<file path="src/rtl/mem_arb_pkg.sv">
// Shared definitions for the memory arbiter: FSM encoding, requester ids,
// the data word returned on a timed-out access, and a one-hot helper.
package mem_arb_pkg;

    typedef enum logic [1:0] {
        IDLE   = 2'd0,
        ACCESS = 2'd1,
        RESP   = 2'd2
    } state_t;

    localparam logic [1:0]  ID_IF    = 2'd0;
    localparam logic [1:0]  ID_LS    = 2'd1;
    localparam logic [1:0]  ID_LD    = 2'd2;
    localparam logic [31:0] ERR_DATA = 32'hDEADBEEF;

    // Requester id to the one-hot bit position used by gnt/rvalid.
    function automatic logic [2:0] id_to_onehot(input logic [1:0] id);
        logic [2:0] oh;
        oh = 3'b000;
        case (id)
            ID_IF:   oh = 3'b001;
            ID_LS:   oh = 3'b010;
            ID_LD:   oh = 3'b100;
            default: oh = 3'b000;
        endcase
        return oh;
    endfunction

endpackage

</file>
<file path="src/rtl/arb_picker.sv">
// Combinational winner selection: loader lock first, then the starvation
// override for instruction fetch, then fixed priority LD > LS > IF.
module arb_picker
    import mem_arb_pkg::*;
(
    input  logic       en,          // arbitration window (IDLE, out of reset)
    input  logic       ld_lock,
    input  logic       starve_hit,  // fetch has been denied long enough
    input  logic       if_req,
    input  logic       ls_req,
    input  logic       ld_req,
    output logic [2:0] gnt,
    output logic [1:0] win_id
);

    // Pick at most one requester; gnt stays zero outside the window.
    always_comb begin
        gnt    = 3'b000;
        win_id = ID_IF;
        if (en) begin
            if (ld_lock) begin
                // Lock excludes IF/LS entirely, even if LD is not asking.
                if (ld_req) begin
                    gnt    = 3'b100;
                    win_id = ID_LD;
                end
            end else if (starve_hit && if_req) begin
                gnt    = 3'b001;
                win_id = ID_IF;
            end else if (ld_req) begin
                gnt    = 3'b100;
                win_id = ID_LD;
            end else if (ls_req) begin
                gnt    = 3'b010;
                win_id = ID_LS;
            end else if (if_req) begin
                gnt    = 3'b001;
                win_id = ID_IF;
            end
        end
    end

endmodule

</file>
<file path="src/rtl/mem_arbiter.sv">
// Three-way arbiter in front of a single-ported memory. One access at a
// time: IDLE grants, ACCESS drives the memory until ready or timeout, RESP
// returns a one-cycle completion pulse to the winner.
module mem_arbiter
    import mem_arb_pkg::*;
#(
    parameter int DATA_WIDTH   = 32,
    parameter int ADDR_WIDTH   = 16,
    parameter int STARVE_LIMIT = 4,
    parameter int TIMEOUT      = 16
) (
    input  logic                  clk,
    input  logic                  reset,
    input  logic                  if_req,
    input  logic [ADDR_WIDTH-1:0] if_addr,
    input  logic                  ls_req,
    input  logic                  ls_we,
    input  logic [ADDR_WIDTH-1:0] ls_addr,
    input  logic [DATA_WIDTH-1:0] ls_wdata,
    input  logic                  ld_req,
    input  logic                  ld_we,
    input  logic [ADDR_WIDTH-1:0] ld_addr,
    input  logic [DATA_WIDTH-1:0] ld_wdata,
    input  logic                  ld_lock,
    output logic [2:0]            gnt,
    output logic [2:0]            rvalid,
    output logic [DATA_WIDTH-1:0] rdata,
    output logic                  bus_err,
    output logic                  mem_req,
    output logic                  mem_we,
    output logic [ADDR_WIDTH-1:0] mem_addr,
    output logic [DATA_WIDTH-1:0] mem_wdata,
    input  logic [DATA_WIDTH-1:0] mem_rdata,
    input  logic                  mem_ready
);

    localparam int SW = $clog2(STARVE_LIMIT + 1);
    localparam int TW = $clog2(TIMEOUT + 1);

    state_t                state_q,   state_d;
    logic [SW-1:0]         starve_q,  starve_d;
    logic [TW-1:0]         tmo_q,     tmo_d;
    logic [1:0]            id_q,      id_d;
    logic                  we_q,      we_d;
    logic [ADDR_WIDTH-1:0] addr_q,    addr_d;
    logic [DATA_WIDTH-1:0] wdata_q,   wdata_d;
    logic [DATA_WIDTH-1:0] rdata_q,   rdata_d;
    logic                  err_q,     err_d;

    logic [2:0]            pick_gnt;
    logic [1:0]            pick_id;
    logic                  arb_en;
    logic                  starve_hit;
    logic                  in_access;

    assign arb_en     = (state_q == IDLE) && reset;
    assign starve_hit = (starve_q == SW'(STARVE_LIMIT));
    assign in_access  = (state_q == ACCESS);

    arb_picker u_picker (
        .en         (arb_en),
        .ld_lock    (ld_lock),
        .starve_hit (starve_hit),
        .if_req     (if_req),
        .ls_req     (ls_req),
        .ld_req     (ld_req),
        .gnt        (pick_gnt),
        .win_id     (pick_id)
    );

    // Next-state logic: grant latching, memory handshake, timeout, response.
    always_comb begin
        state_d  = state_q;
        starve_d = starve_q;
        tmo_d    = tmo_q;
        id_d     = id_q;
        we_d     = we_q;
        addr_d   = addr_q;
        wdata_d  = wdata_q;
        rdata_d  = rdata_q;
        err_d    = err_q;

        case (state_q)
            IDLE: begin
                // Fetch starvation tracking only advances while arbitrating.
                if (if_req && !pick_gnt[0]) begin
                    if (!starve_hit) begin
                        starve_d = starve_q + 1'b1;
                    end
                end else begin
                    starve_d = '0;
                end

                if (pick_gnt != 3'b000) begin
                    state_d = ACCESS;
                    id_d    = pick_id;
                    tmo_d   = '0;
                    case (pick_id)
                        ID_LD: begin
                            we_d    = ld_we;
                            addr_d  = ld_addr;
                            wdata_d = ld_wdata;
                        end
                        ID_LS: begin
                            we_d    = ls_we;
                            addr_d  = ls_addr;
                            wdata_d = ls_wdata;
                        end
                        default: begin
                            // Fetch is read-only.
                            we_d    = 1'b0;
                            addr_d  = if_addr;
                            wdata_d = '0;
                        end
                    endcase
                end
            end

            ACCESS: begin
                // Ready wins over a coincident timeout.
                if (mem_ready) begin
                    rdata_d = we_q ? '0 : mem_rdata;
                    err_d   = 1'b0;
                    state_d = RESP;
                end else if (tmo_q == TW'(TIMEOUT - 1)) begin
                    rdata_d = DATA_WIDTH'(ERR_DATA);
                    err_d   = 1'b1;
                    state_d = RESP;
                end else begin
                    tmo_d = tmo_q + 1'b1;
                end
            end

            RESP: begin
                // rdata keeps its value; only the error flag is one-shot.
                err_d   = 1'b0;
                state_d = IDLE;
            end

            default: begin
                state_d = IDLE;
            end
        endcase
    end

    // State and latch registers with synchronous active-low reset.
    always_ff @(posedge clk) begin
        if (!reset) begin
            state_q  <= IDLE;
            starve_q <= '0;
            tmo_q    <= '0;
            id_q     <= ID_IF;
            we_q     <= 1'b0;
            addr_q   <= '0;
            wdata_q  <= '0;
            rdata_q  <= '0;
            err_q    <= 1'b0;
        end else begin
            state_q  <= state_d;
            starve_q <= starve_d;
            tmo_q    <= tmo_d;
            id_q     <= id_d;
            we_q     <= we_d;
            addr_q   <= addr_d;
            wdata_q  <= wdata_d;
            rdata_q  <= rdata_d;
            err_q    <= err_d;
        end
    end

    assign gnt       = pick_gnt;
    assign rvalid    = (state_q == RESP) ? id_to_onehot(id_q) : 3'b000;
    assign rdata     = rdata_q;
    assign bus_err   = err_q;
    assign mem_req   = in_access;
    assign mem_we    = in_access & we_q;
    assign mem_addr  = in_access ? addr_q  : '0;
    assign mem_wdata = in_access ? wdata_q : '0;

endmodule

</file>
<file path="config.mk">
export PLATFORM = ihp-sg13g2
export DESIGN_NAME = mem_arbiter
export DESIGN_NICKNAME = d
export VERILOG_FILES = /design/src/rtl/mem_arb_pkg.sv /design/src/rtl/arb_picker.sv /design/src/rtl/mem_arbiter.sv
export SDC_FILE = /design/constraint.sdc
export NUM_CORES = 1
export LEC_CHECK = 0
export BUFFER_PORTS_ARGS = -buffer_cell sg13g2_buf_2
export CAP_MARGIN = 20
export CORE_MARGIN = 20
export CORE_UTILIZATION = 41
export CTS_CLUSTER_SIZE = 7
export DETAILED_ROUTE_END_ITERATION = 16
export GPL_TIMING_DRIVEN = 0
export PLACE_DENSITY = 0.78
export RECOVER_POWER = 100
export SETUP_SLACK_MARGIN = 0.15
export SLEW_MARGIN = 10
export SYNTH_ARGS = -nofsm -noshare
export SYNTH_HDL_FRONTEND = slang
export SYNTH_SLANG_ARGS = --single-unit
</file>
<file path="constraint.sdc">
create_clock -name clk -period 2.3 [get_ports clk]
set_input_delay 0.345 -clock clk [delete_from_list [all_inputs] [get_ports clk]]
set_output_delay 0.345 -clock clk [all_outputs]
set_load 0.005 [all_outputs]
</file>
Yosys cells after proc, flatten, opt, wreduce, memory -nomap -nowiden --
Cells that the tools add are included. W data, S select, Z words.
Word-level totals: register bits after elaboration 94, output and inout bits 89, word-level logic and storage cells 77
Operators by class: add/sub/neg operators 2, equal/unequal tests 13, multiplexer cells 36, bitwise operators 1, reductions and logical operators 16
Operators with widths (count):
- $mux W32 | 4
- $pmux W32 S2 | 1
- $pmux W16 S2 | 1
- $mux W3 | 9
- $mux W16 | 1
- $mux W2 | 8
- $mux W5 | 3
- $pmux W5 S2 | 1
- $reduce_and A2 Y1 | 5
- $pmux W3 S3 | 1
- $eq A2 B1 Y1 const B | 3
- $eq A2 B2 Y1 const B | 3
- $ne A2 B2 Y1 const B | 3
- $reduce_bool A2 Y1 | 3
- $add A5 B1 Y5 const B | 1
- $eq A5 B4 Y1 const B | 1
- $logic_not A2 Y1 | 2
- $mux W1 | 4
- $pmux W1 S2 | 2
- $pmux W2 S2 | 1
- $reduce_and A4 Y1 | 1
- $add A3 B1 Y3 const B | 1
- $eq A3 B3 Y1 const B | 1
- $logic_and A1 B1 Y1 | 3
- 5 further kinds | 5

Depth between registers and ports, before layout --
Gate-level depths: netlist of run 1.
depth in word-level cells 10, gate-level depth with buffers 8, mapped depth without buffers 5

Cells and area by module --
From an unflattened synthesis of run 1, not the netlist that was laid out.
Second synthesis, totals: cell total of the unflattened synthesis 628, area, all modules 9725.1 sq um
Modules (own cells, without submodules):
- mem_arbiter | times used 1, cells an instance 615, area each 9607.1 sq um, sequential area each 4604.9 sq um
- arb_picker | times used 1, cells an instance 13, area each 117.9 sq um, sequential area each 0.0 sq um

Worst setup path before layout of run 1 --
OpenSTA, ideal clock, no wires.
path type input to output, start point in ls_req, end point out gnt[0], data arrival time 843 ps, data required time 1955 ps, slack 1112 ps, stages 6, path buffers 2, cells stage by stage or2_1 > o21ai_1 > nand3b_1 > buf_4 > buf_4 > nor2_1
On the way: word-level cells in the longest chain between the ends 5
Ends and longest elaborated chain:
- start: declaration | line mem_arbiter.sv:16 | input logic ls_req,
- $mux W3 | line arb_picker.sv:33 | end else if (ls_req) begin
- $mux W3 | line arb_picker.sv:30 | end else if (ld_req) begin
- $mux W3 | line arb_picker.sv:27 | end else if (starve_hit && if_req) begin
- $mux W3 | line arb_picker.sv:21 | if (ld_lock) begin
- $mux W3 | line arb_picker.sv:20 | if (en) begin
- end: declaration | line mem_arbiter.sv:25 | output logic [2:0] gnt,
Every way passes these cells.

Final worst setup path of run 1 --
start point reg state_q[1], end point out mem_addr[13]
On the way: word-level cells in the longest chain between the ends 2
Ends and longest elaborated chain:
- start: declaration | line mem_arbiter.sv:40 | state_t state_q, state_d;
- start signal: assignment | line mem_arbiter.sv:159 | state_q <= state_d;
- $eq A2 B1 Y1 | line mem_arbiter.sv:58 | assign in_access = (state_q == ACCESS);
- $mux W16 | line mem_arbiter.sv:177 | assign mem_addr = in_access ? addr_q : '0;
- end: declaration | line mem_arbiter.sv:31 | output logic [ADDR_WIDTH-1:0] mem_addr,
Every way passes these cells.

==> results of run 1 <==
-- per-layer routing --
| layer | wire [um] | vias up | track usage, % |
|---|---|---|---|
| Metal2 | 14200 | 2386 | 24.1 |
| Metal3 | 11700 | 119 | 15.5 |
| Metal5 | 0 | - | 0 |
| Metal1 | - | 2794 | - |
| Metal4 | 441 | 0 | 0 |
-- cell type report --
type	count	area, sq um
fillers	1251	8650
clock buffers	17	749
inverters	34	185
plain buffers	56	570
clock inverters	2	10.9
tie cells	94	682
repair buffers	286	2350
multi-input cells	389	3710
flip-flops and latches	94	4600
-- path summary, 6_finish.rpt --
path / end / slack (ns) / cells past startpoint
worst max-delay path: mem_addr[13] / 0.37 / 8
worst min-delay path: rdata[8] / 0.22 / 3
worst max register to register: addr_q[8] / 0.63 / 10
worst min register to register: tmo_q[4] / 0.28 / 1
-- registers in the layout, summed over array words and instances (netlist names) --
name,count
bus_err,1
rdata,32
state_q,2
starve_q,3
addr_q,16
tmo_q,5
wdata_q,32
we_q,1
id_q,2
-- synthesized netlist by cell type, drive strengths merged, types with 2 or more instances --
master / instances
inv: 34
nand2b: 8
nor4: 4
or2: 2
and2: 51
a21oi: 81
nor2b: 29
nand3b: 2
nand3: 12
dfrbpq: 94
nand4: 2
buf: 56
a22oi: 34
nor2: 11
nor3: 7
a221oi: 18
o21ai: 106
nand2: 19
-- logic make-up (layout without fill, tap and decap cells) --
logic type             count (synthesis)  count (layout)
AOI/OAI and AO/OA                    240             240
and+or+nand+nor                      149             149
DFF                                   94              94
buffers and inverters                 90             395
other                                  1              94
-- power by group through the flow --
stage / registers [uW] / clock network [uW] / logic, uW
after floorplan: 2460 / 0 / 319
after global placement: 2460 / 0 / 564
after detailed placement: 2470 / 0 / 603
after CTS: 2450 / 1560 / 608
after global routing: 2460 / 1620 / 632
final: 2450 / 1540 / 568
-- per-stage QoR --
stage	hold WS, ns	worst slack (ns)
floorplan	0.267	1.11
global placement	0.274	0.864
detailed placement	0.277	0.491
CTS	0.194	0.378
global route	0.186	0.207
finish	0.217	0.372
-- tightest hold or removal path, stage by stage --
cell	delay, ns
buf_2	0.06
nand2_1	0.03
o21ai_1	0.05
==> Implementation_results.wiki, run 1 <==
{| class="wikitable"
! Metric !! Value
|-
| Slew HR || 79.3%
|-
| Synth-to-layout area growth || 39.5%
|-
| Placeable core region || 21500 sq um
|-
| Count of inserted tapcells || 0
|-
| Leftover overflow at the end of global routing || 0
|-
| Xor/xnor cell area share of the yosys netlist || 0%
|-
| Most area-consuming cells after synthesis || dfrbpq_1 (50%), o21ai_1 (10%), a21oi_1 (8.0%), and2_1 (5.0%), a22oi_1 (4.0%)
|-
| Syn Area/Cell || 16.1 sq um
|-
| LEAKAGE || 0.606 uW
|-
| Die H || 190 um
|-
| End-of-flow core utilization || 59.8%
|-
| Power Internal || 3690 uW
|-
| Total Routing Usage GR || 9.67%
|-
| Final-report setup violation count || 0
|-
| Final number of hold-violating endpoints || 0
|-
| Number of rows in the core area || 38
|-
| Top Family by Delay on Critical Path || buffers and inverters
|-
| Crit-path slowest cell || buf_1
|-
| Hold_buf cts || 0
|-
| Total I/O pin count || 242
|-
| Max Cap Viol || 0
|-
| Number of clock sinks seen by CTS || 94
|-
| Timing startpoint of the critical path || state_q[1]
|-
| Worst path buffer plus inverter count || 6
|-
| Register area share after synthesis || 49.9%
|-
| Mean routed wirelength per cell || 27.1 um
|-
| Minimum clock period after layout || 1.93 ns
|-
| Register clock-pin slew on the reported worst setup and hold paths || 0.03 ns
|-
| Share of the synthesized area in compound gates (AO/OA/AOI/OAI) || 25.4%
|-
| Pre-antenna DRT Iters || 4
|-
| Top library cells by usage in the layout, fill and taps aside || buf_1 (172), buf_2 (156), o21ai_1 (106)
|-
| Cell area after layout || 12900 sq um
|-
| Violations in the final reports || fanout limit
|-
| Vias in the first global route || 5430
|-
| Power per cell area || 354 nW/um^2
|-
| Worst ir drop on vdd || 11.6 mV
|-
| Combinational group share of total power || 12.5%
|-
| Placed standard-cell area || 12400 sq um
|-
| PostCTS Resize Cnt || 0
|-
| Transition time at the pin with the least slew margin || 0.520 ns
|-
| Critical path start-end classification || flop to output pin
|-
| Maximum clock insertion buffer count || 2
|-
| Required time reported for the critical path endpoint || 1.96 ns
|-
| Accumulated negative setup slack || 0 ns
|-
| Layout cell share with drive strength beyond 1 || 19.8%
|-
| Number of synthesized register bits || 94
|-
| Library cell with the largest summed area after synthesis || dfrbpq_1
|-
| Setup crit end kind || output pin
|-
| Pwr Total || 4560 uW
|-
| Number of pins exceeding their max-slew limit in the final report || 0
|-
| Count of buffers from port buffering || 240
|-
| Largest incremental delay on the critical path || 0.23 ns
|-
| Net count of the finished layout || 1125
|-
| Final RePlAce weighted congestion || 0.629
|-
| Pins over their fanout limit || 1
|-
| Arrival time at the worst endpoint || 1.58 ns
|-
| Clock tree from TritonCTS || built
|-
| Hold path startpoint || mem_rdata[8]
|-
| Total CTS buffers || 17
|-
| RSZ-0062 raised after global routing || no
|-
| Clk pwr share || 33.8%
|-
| Die Area || 36100 sq um
|-
| Number of vias per cell after detailed routing || 5.45
|-
| Number of antenna violations at the first check in global routing || 0
|-
| Switch Pwr || 869 uW
|-
| Starting density of the core || 42.9%
|-
| Maximum achievable frequency || 519 MHz
|-
| Root buffer selected by CTS || buf_8
|-
| Part of the power in registers || 53.7%
|-
| Routed Wire Length || 26.4 mm
|-
| Pin count of the biggest net entering global routing || 17
|-
| Number of cells produced by synthesis || 574
|-
| First DRT Iteration DRCs || 252
|-
| Synth unique cells || 32
|-
| Total placed cells including tap cells || 953
|-
| Proportion of synthesized area in mux cells || 0%
|-
| Reg-to-reg critical path startpoint || state_q[1]
|-
| Net Sw Frac || 19.1%
|-
| Result of the run || complete, but fails checks
|-
| Final cell count without fillers || 972
|-
| Count of yosys warnings during synthesis || 1
|-
| Hold Path Class || primary input to flop
|-
| Final HPWL from detailed placement || 21.7 mm
|-
| Flip-flop cell with the highest count after synthesis || dfrbpq_1
|-
| Number of levels the H-tree was split into || 4
|-
| Number of remaining DRC errors || 0
|-
| Global-route wire length before repair || 38.7 mm
|-
| Antenna cell count || 0
|-
| Period utilization || 83.8%
|-
| Antenna-violating nets left || 0
|-
| Portion of synthesized cell area occupied by the leading cell type || 49.9%
|-
| Number of vias in the routed layout || 5299
|-
| Post-CTS setup repair buffer count || 0
|-
| Clock latency reported for the late side of the worst-skew pair || 0.30 ns
|-
| Crit-path most repeated cell || buf_1
|-
| Post-Synthesis Cell Area || 9220 sq um
|-
| Critical Path Fanout Max || 8
|-
| Simple-gate area share of the yosys netlist || 15.1%
|-
| Chip Width || 190 um
|-
| Most common cell after layout, fill and taps aside || buf_1
|-
| CP Launch Type || flop
|-
| Dominant combinational cell family by area after synthesis || compound AO/OA/AOI/OAI gates
|-
| Ordered list of cells on the worst path || buf_1, nor2b_1, buf_1, buf_1, buf_1, buf_1, and2_1, buf_1
|-
| Fin Clk Skew || 0.00655 ns
|}
(Power assumes the default switching activity.)
==> run 2, diff against run 1 <==
clock period = 1.8 ns   (was 2.3 ns; I/O delays follow)
==> Implementation_results.wiki, run 2 (synthesis results as in run 1) <==
{| class="wikitable"
! Metric !! Value
|-
| Result of the run || complete, but fails checks
|-
| Violations in the final reports || fanout limit
|-
| Clock tree from TritonCTS || built
|-
| Final number of hold-violating endpoints || 0 (unchanged)
|-
| Required time reported for the critical path endpoint || 1.53 ns (-0.43 ns)
|-
| Routed Wire Length || 26.9 mm (+2.0%)
|-
| Vias in the first global route || 5482 (+0.96%)
|-
| Total CTS buffers || 17 (unchanged)
|-
| Hold_buf cts || 0 (unchanged)
|-
| Combined area of the multi-input logic cells || 3710 sq um (unchanged)
|-
| Number of remaining DRC errors || 0 (unchanged)
|-
| Die H || 190 um (unchanged)
|-
| Max Cap Viol || 0 (unchanged)
|-
| Maximum clock insertion buffer count || 2 (unchanged)
|-
| Number of vias in the routed layout || 5380 (+1.5%)
|-
| Net count of the finished layout || 1146 (+1.9%)
|-
| Transition time at the pin with the least slew margin || 0.501 ns (-0.0187 ns)
|-
| Final RePlAce weighted congestion || 0.629 (unchanged)
|-
| Die Area || 36100 sq um (unchanged)
|-
| Count of inserted tapcells || 0 (unchanged)
|-
| Layout cell share with drive strength beyond 1 || 22.7% (+2.9 points)
|-
| Total placed cells including tap cells || 953 (unchanged)
|-
| Number of levels the H-tree was split into || 4 (unchanged)
|-
| Most common cell after layout, fill and taps aside || buf_2
|-
| Number of pins exceeding their max-slew limit in the final report || 0 (unchanged)
|-
| Setup crit end kind || output pin
|-
| Period utilization || 93.1%
|-
| RSZ-0062 raised after global routing || yes
|-
| Arrival time at the worst endpoint || 1.41 ns (-0.17 ns)
|-
| Number of rows in the core area || 38 (unchanged)
|-
| Total Routing Usage GR || 9.78% (+0.12 points)
|-
| Antenna cell count || 0 (unchanged)
|-
| Leftover overflow at the end of global routing || 0 (unchanged)
|-
| Top library cells by usage in the layout, fill and taps aside || buf_2 (178), buf_1 (163), o21ai_1 (106)
|-
| Slew HR || 80.0% (+0.74 points)
|-
| Pins over their fanout limit || 1 (unchanged)
|-
| CP Launch Type || flop
|-
| Count of buffers from port buffering || 240 (unchanged)
|-
| Critical Path Fanout Max || 8 (unchanged)
|-
| Number of vias per cell after detailed routing || 5.42 (-0.62%)
|-
| Power per cell area || 445 nW/um^2 (+26%)
|-
| Worst ir drop on vdd || 14.8 mV (+28%)
|-
| Pin count of the biggest net entering global routing || 17 (unchanged)
|-
| Hold Path Class || primary input to flop
|-
| Min Hold Slack || 0.142 ns (-0.0746 ns)
|-
| Mean routed wirelength per cell || 27.1 um (-0.16%)
|-
| Fin Clk Skew || 0.00610 ns (-0.000452 ns)
|-
| Area taken by flip-flops and latches || 4610 sq um (about the same)
|-
| Minimum clock period after layout || 1.68 ns
|-
| End-of-flow core utilization || 61.2% (+1.4 points)
|-
| Total I/O pin count || 242 (unchanged)
|-
| Critical path start-end classification || flop to output pin
|-
| Number of clock sinks seen by CTS || 94 (unchanged)
|-
| Filler cell count || 1223 (-2.2%)
|-
| Antenna-violating nets left || 0 (unchanged)
|-
| Final HPWL from detailed placement || 21.7 mm (unchanged)
|-
| Chip Width || 190 um (unchanged)
|-
| Root buffer selected by CTS || buf_8
|-
| Global-route wire length before repair || 39.1 mm (+1.2%)
|-
| Final cell count without fillers || 993 (+2.2%)
|-
| Maximum achievable frequency || 596 MHz
|-
| Starting density of the core || 42.9% (unchanged)
|-
| Placeable core region || 21500 sq um (unchanged)
|-
| First DRT Iteration DRCs || 291 (+15%)
|-
| Final-report setup violation count || 0 (unchanged)
|-
| Synth-to-layout area growth || 42.8%
|-
| LEAKAGE || 0.595 uW (-1.7%)
|-
| Pre-antenna DRT Iters || 4 (unchanged)
|-
| Number of antenna violations at the first check in global routing || 0 (unchanged)
|-
| Clock latency reported for the late side of the worst-skew pair || 0.30 ns (about the same)
|-
| Register clock-pin slew on the reported worst setup and hold paths || 0.03 ns (about the same)
|}
-- run 2: cell types whose count changed in the layout (fill, tap and decap cells not counted), sizes merged --
cell and delta:
buf +21
-- run 2: final cells by class --
type	instances	share of cell area (%)
sequential	94	35.0
multi-input combinational	389	28.1
timing repair buffer	307	20.0
clock buffer	17	5.69
tie	94	5.18
buffer	56	4.50
inverter	34	1.41
clock inverter	2	0.0827
-- run 2: layer usage --
layer	global-route usage (%)	vias up	wire length [um]
Metal5	0	-	0
Metal4	0	0	817
Metal3	15.6	126	11900
Metal2	24.5	2421	14200
Metal1	-	2833	-
-- run 2: path summary, 6_finish.rpt --
path	startpoint	endpoint	slack [ns]	cells after the start
worst max register to register	starve_q[1]	starve_q[1]	0.14	17
worst min register to register	tmo_q[4]	tmo_q[4]	0.28	1
worst min-delay path	mem_rdata[8]	rdata[8]	0.14	3
worst max-delay path	state_q[1]	gnt[1]	0.12	8
-- run 2: what timing repair did --
action	CTS	global route
endpoints found under the setup margin	45	62
setup buffers	13	8
pin swaps	2	6
gates resized for setup	16	23
-- run 2: report_power, final --
part | internal, uW | switching (uW)
logic | 344 | 420
registers | 3070 | 62.5
clock network | 1330 | 636
total | 4740 | 1120
-- run 2: per-stage QoR --
step / TNS, ns / setup slack (ns) / cell area, sq um / total power (uW)
after global placement: 0 / 0.474 / 12100 / 3870
final: 0 / 0.123 / 13200 / 5860
after CTS: 0 / 0.154 / 13300 / 5920
after global routing: -0.00377 / -0.00377 / 13200 / 6050
after detailed placement: 0 / 0.0658 / 12400 / 3920
after floorplan: 0 / 0.754 / 9900 / 3540
-- run 2: critical path, stage by stage, from the launching register on --
cell	delay (ns)
dfrbpq_1	0.17
buf_4	0.09
nor2_2	0.08
nand2_1	0.12
nor4_1	0.26
buf_8	0.14
buf_8	0.07
buf_4	0.10
buf_2	0.08
==> run 3, diff against run 2 <==
ABC_AREA = 1   (was unset)
==> Implementation_results.wiki, run 3 <==
{| class="wikitable"
! Metric !! Value
|-
| Vias in the first global route || 5324 (-2.9%)
|-
| Pin count of the biggest net entering global routing || 17 (unchanged)
|-
| Antenna cell count || 0 (unchanged)
|-
| Register clock-pin slew on the reported worst setup and hold paths || 0.03 ns (about the same)
|-
| Number of pins exceeding their max-slew limit in the final report || 0 (unchanged)
|-
| Metal2 GRT Util || 20.9% (-3.6 points)
|-
| Setup crit end kind || output pin
|-
| Portion of synthesized cell area occupied by the leading cell type || 51.8% (+1.8 points)
|-
| Cell types with the highest counts after synthesis || dfrbpq_1 (94), a21oi_1 (82), nor2b_1 (80)
|-
| Largest incremental delay on the critical path || 0.19 ns (-0.07 ns)
|-
| Ordered list of cells on the worst path || nor2_1, nand3_1, inv_2, nand2_1, inv_1, buf_2, buf_1
|-
| Period utilization || 88.8% (-4.3 points)
|-
| Power per cell area || 438 nW/um^2 (-1.6%)
|-
| Final HPWL from detailed placement || 20.9 mm (-3.6%)
|-
| Final number of hold-violating endpoints || 0 (unchanged)
|-
| Number of clock sinks seen by CTS || 94 (unchanged)
|-
| Arrival time at the worst endpoint || 1.33 ns (-0.08 ns)
|-
| Top library cells by usage in the layout, fill and taps aside || buf_2 (168), buf_1 (147), tiehi (94)
|-
| Final RePlAce weighted congestion || 0.625 (-0.76%)
|-
| Starting density of the core || 42.2% (-0.71 points)
|-
| Post-Synthesis Cell Area || 8890 sq um (-3.5%)
|-
| Die H || 187 um (-1.4%)
|-
| Count of inserted tapcells || 0 (unchanged)
|-
| RSZ-0062 raised after global routing || no
|-
| Routed Wire Length || 24.7 mm (-8.3%)
|-
| Critical path start-end classification || flop to output pin
|-
| Register area share after synthesis || 51.8% (+1.8 points)
|-
| Result of the run || complete, but fails checks
|-
| Global-route wire length before repair || 37.0 mm (-5.5%)
|-
| CP Launch Type || flop
|-
| Die Area || 35100 sq um (-2.8%)
|-
| Number of cells produced by synthesis || 575 (+0.17%)
|-
| Layout cell share with drive strength beyond 1 || 21.6% (-1.1 points)
|-
| Most frequently used cell type in the post-synthesis netlist || dfrbpq_1
|-
| Clock tree from TritonCTS || built
|-
| Transition time at the pin with the least slew margin || 0.231 ns (-0.270 ns)
|-
| Most common cell after layout, fill and taps aside || buf_2
|-
| Critical Path Fanout Max || 5 (-3)
|-
| Total I/O pin count || 242 (unchanged)
|-
| Pre-antenna DRT Iters || 4 (unchanged)
|-
| Flip-flop cell with the highest count after synthesis || dfrbpq_1
|-
| Clock latency reported for the late side of the worst-skew pair || 0.29 ns (about the same)
|-
| Number of antenna violations at the first check in global routing || 0 (unchanged)
|-
| Number of remaining DRC errors || 0 (unchanged)
|-
| Mean routed wirelength per cell || 25.5 um (-6.0%)
|-
| Library cell with the largest summed area after synthesis || dfrbpq_1
|-
| Total placed cells including tap cells || 949 (-0.42%)
|-
| Number of vias per cell after detailed routing || 5.12 (-5.4%)
|-
| Worst path buffer plus inverter count || 4 (-1)
|-
| Placeable core region || 21100 sq um (-1.9%)
|-
| Syn Area/Cell || 15.5 sq um (-3.7%)
|-
| Maximum clock insertion buffer count || 2 (unchanged)
|-
| GR Layer Usage Metal4 || 0.114% (+0.11 points)
|-
| Number of rows in the core area || 38 (unchanged)
|-
| Root buffer selected by CTS || buf_8
|-
| Number of synthesized register bits || 94 (unchanged)
|-
| Crit-path slowest cell || dfrbpq_1
|-
| Accumulated negative setup slack || 0 ns (unchanged)
|-
| Leftover overflow at the end of global routing || 0 (unchanged)
|-
| Slew HR || 90.8% (+11 points)
|-
| Worst ir drop on vdd || 15.3 mV (+2.8%)
|-
| Most congested layer reported by global routing || Metal2
|-
| Required time reported for the critical path endpoint || 1.53 ns (about the same)
|-
| Most area-consuming cells after synthesis || dfrbpq_1 (52%), a21oi_1 (8.4%), nor2b_1 (8.2%), o21ai_1 (6.6%), a22oi_1 (6.0%)
|-
| Max Cap Viol || 0 (unchanged)
|-
| Grt Metal3 use || 16.9% (+1.2 points)
|-
| Total CTS buffers || 17 (unchanged)
|-
| Number of levels the H-tree was split into || 4 (unchanged)
|-
| Minimum clock period after layout || 1.60 ns (-0.0776 ns)
|-
| First DRT Iteration DRCs || 230 (-21%)
|-
| Violations in the final reports || fanout limit
|-
| Number of vias in the routed layout || 4965 (-7.7%)
|-
| Hold Path Class || primary input to flop
|-
| Count of yosys warnings during synthesis || 1 (unchanged)
|-
| Antenna-violating nets left || 0 (unchanged)
|-
| Count of buffers from port buffering || 240 (unchanged)
|-
| Total Routing Usage GR || 9.38% (-0.40 points)
|-
| Synth-to-layout area growth || 42.1%
|-
| Net count of the finished layout || 1122 (-2.1%)
|-
| Final cell count without fillers || 969 (-2.4%)
|-
| Pins over their fanout limit || 1 (unchanged)
|-
| Chip Width || 187 um (-1.4%)
|-
| Fin Clk Skew || 0.00325 ns (-0.00285 ns)
|-
| Top Family by Delay on Critical Path || buffers and inverters
|-
| LEAKAGE || 0.594 uW (-0.27%)
|-
| Final-report setup violation count || 0 (unchanged)
|-
| Synth unique cells || 24 (-25%)
|-
| Maximum achievable frequency || 625 MHz (+4.9%)
|}
-- run 3: cell type report --
cell class	count	area [sq um]
multi-input cells	391	3520
clock buffers	17	749
tie cells	94	682
fillers	1209	8460
plain buffers	45	455
inverters	44	249
repair buffers	282	2360
clock inverters	2	10.9
flip-flops and latches	94	4610
-- run 3: what timing repair did --
item | CTS | global route
setup buffers | 1 | 0
setup endpoints to repair | 10 | 16
resized for setup | 8 | 6
hold buffers | 0 | 0
pin swaps | 1 | 1
-- run 3: cells by family (layout without fill, tap and decap cells) --
kind of cell,Yosys count,in the layout,share of synthesized area [%]
flip-flops,94,94,51.8
AND/OR/NAND/NOR,193,193,18.5
other,1,94,0.0816
buffers and inverters,89,390,8.32
XOR/XNOR,1,1,0.163
AO/OA/AOI/OAI,197,197,21.1
-- run 3: path summary, 6_finish.rpt --
check | startpoint | end | slack [ns] | cells after the start
max | state_q[1] | gnt[1] | 0.20 | 7
min reg2reg | tmo_q[4] | tmo_q[4] | 0.28 | 2
max reg2reg | tmo_q[0] | rdata[13] | 0.28 | 10
min | reset | bus_err | 0.18 | 3
-- run 3: stage by stage --
step / power, uW / setup slack, ns / hold WS [ns] / util (%) / cell area [sq um]
final: 5540 / 0.201 / 0.178 / 59.9 / 12600
after global routing: 5730 / 0.0834 / 0.170 / 59.9 / 12600
after CTS: 5600 / 0.175 / 0.168 / 60.8 / 12800
after detailed placement: 3610 / 0.110 / 0.275 / 57.1 / 12000
after global placement: 3570 / 0.477 / 0.271 / 55.7 / 11700
after floorplan: 3340 / 0.697 / 0.258 / - / 9570
-- run 3: worst register-to-register path, stage delays in order (launching register included) --
cell      delay, ns
dfrbpq_1       0.20
nand2_1        0.08
nor2b_1        0.13
nand3_1        0.15
a21o_1         0.14
buf_4          0.09
buf_1          0.10
buf_1          0.16
buf_1          0.12
buf_1          0.16
a21oi_1        0.09
-- run 3: power by group --
group	switching, uW	internal (uW)
combinational	286	269
sequential	35.3	2980
clock	629	1330
-- run 3: routing by layer --
layer	up-vias	wire, um
Metal5	-	102
Metal4	5	534
Metal3	69	12200
Metal2	2186	11800
Metal1	2705	-
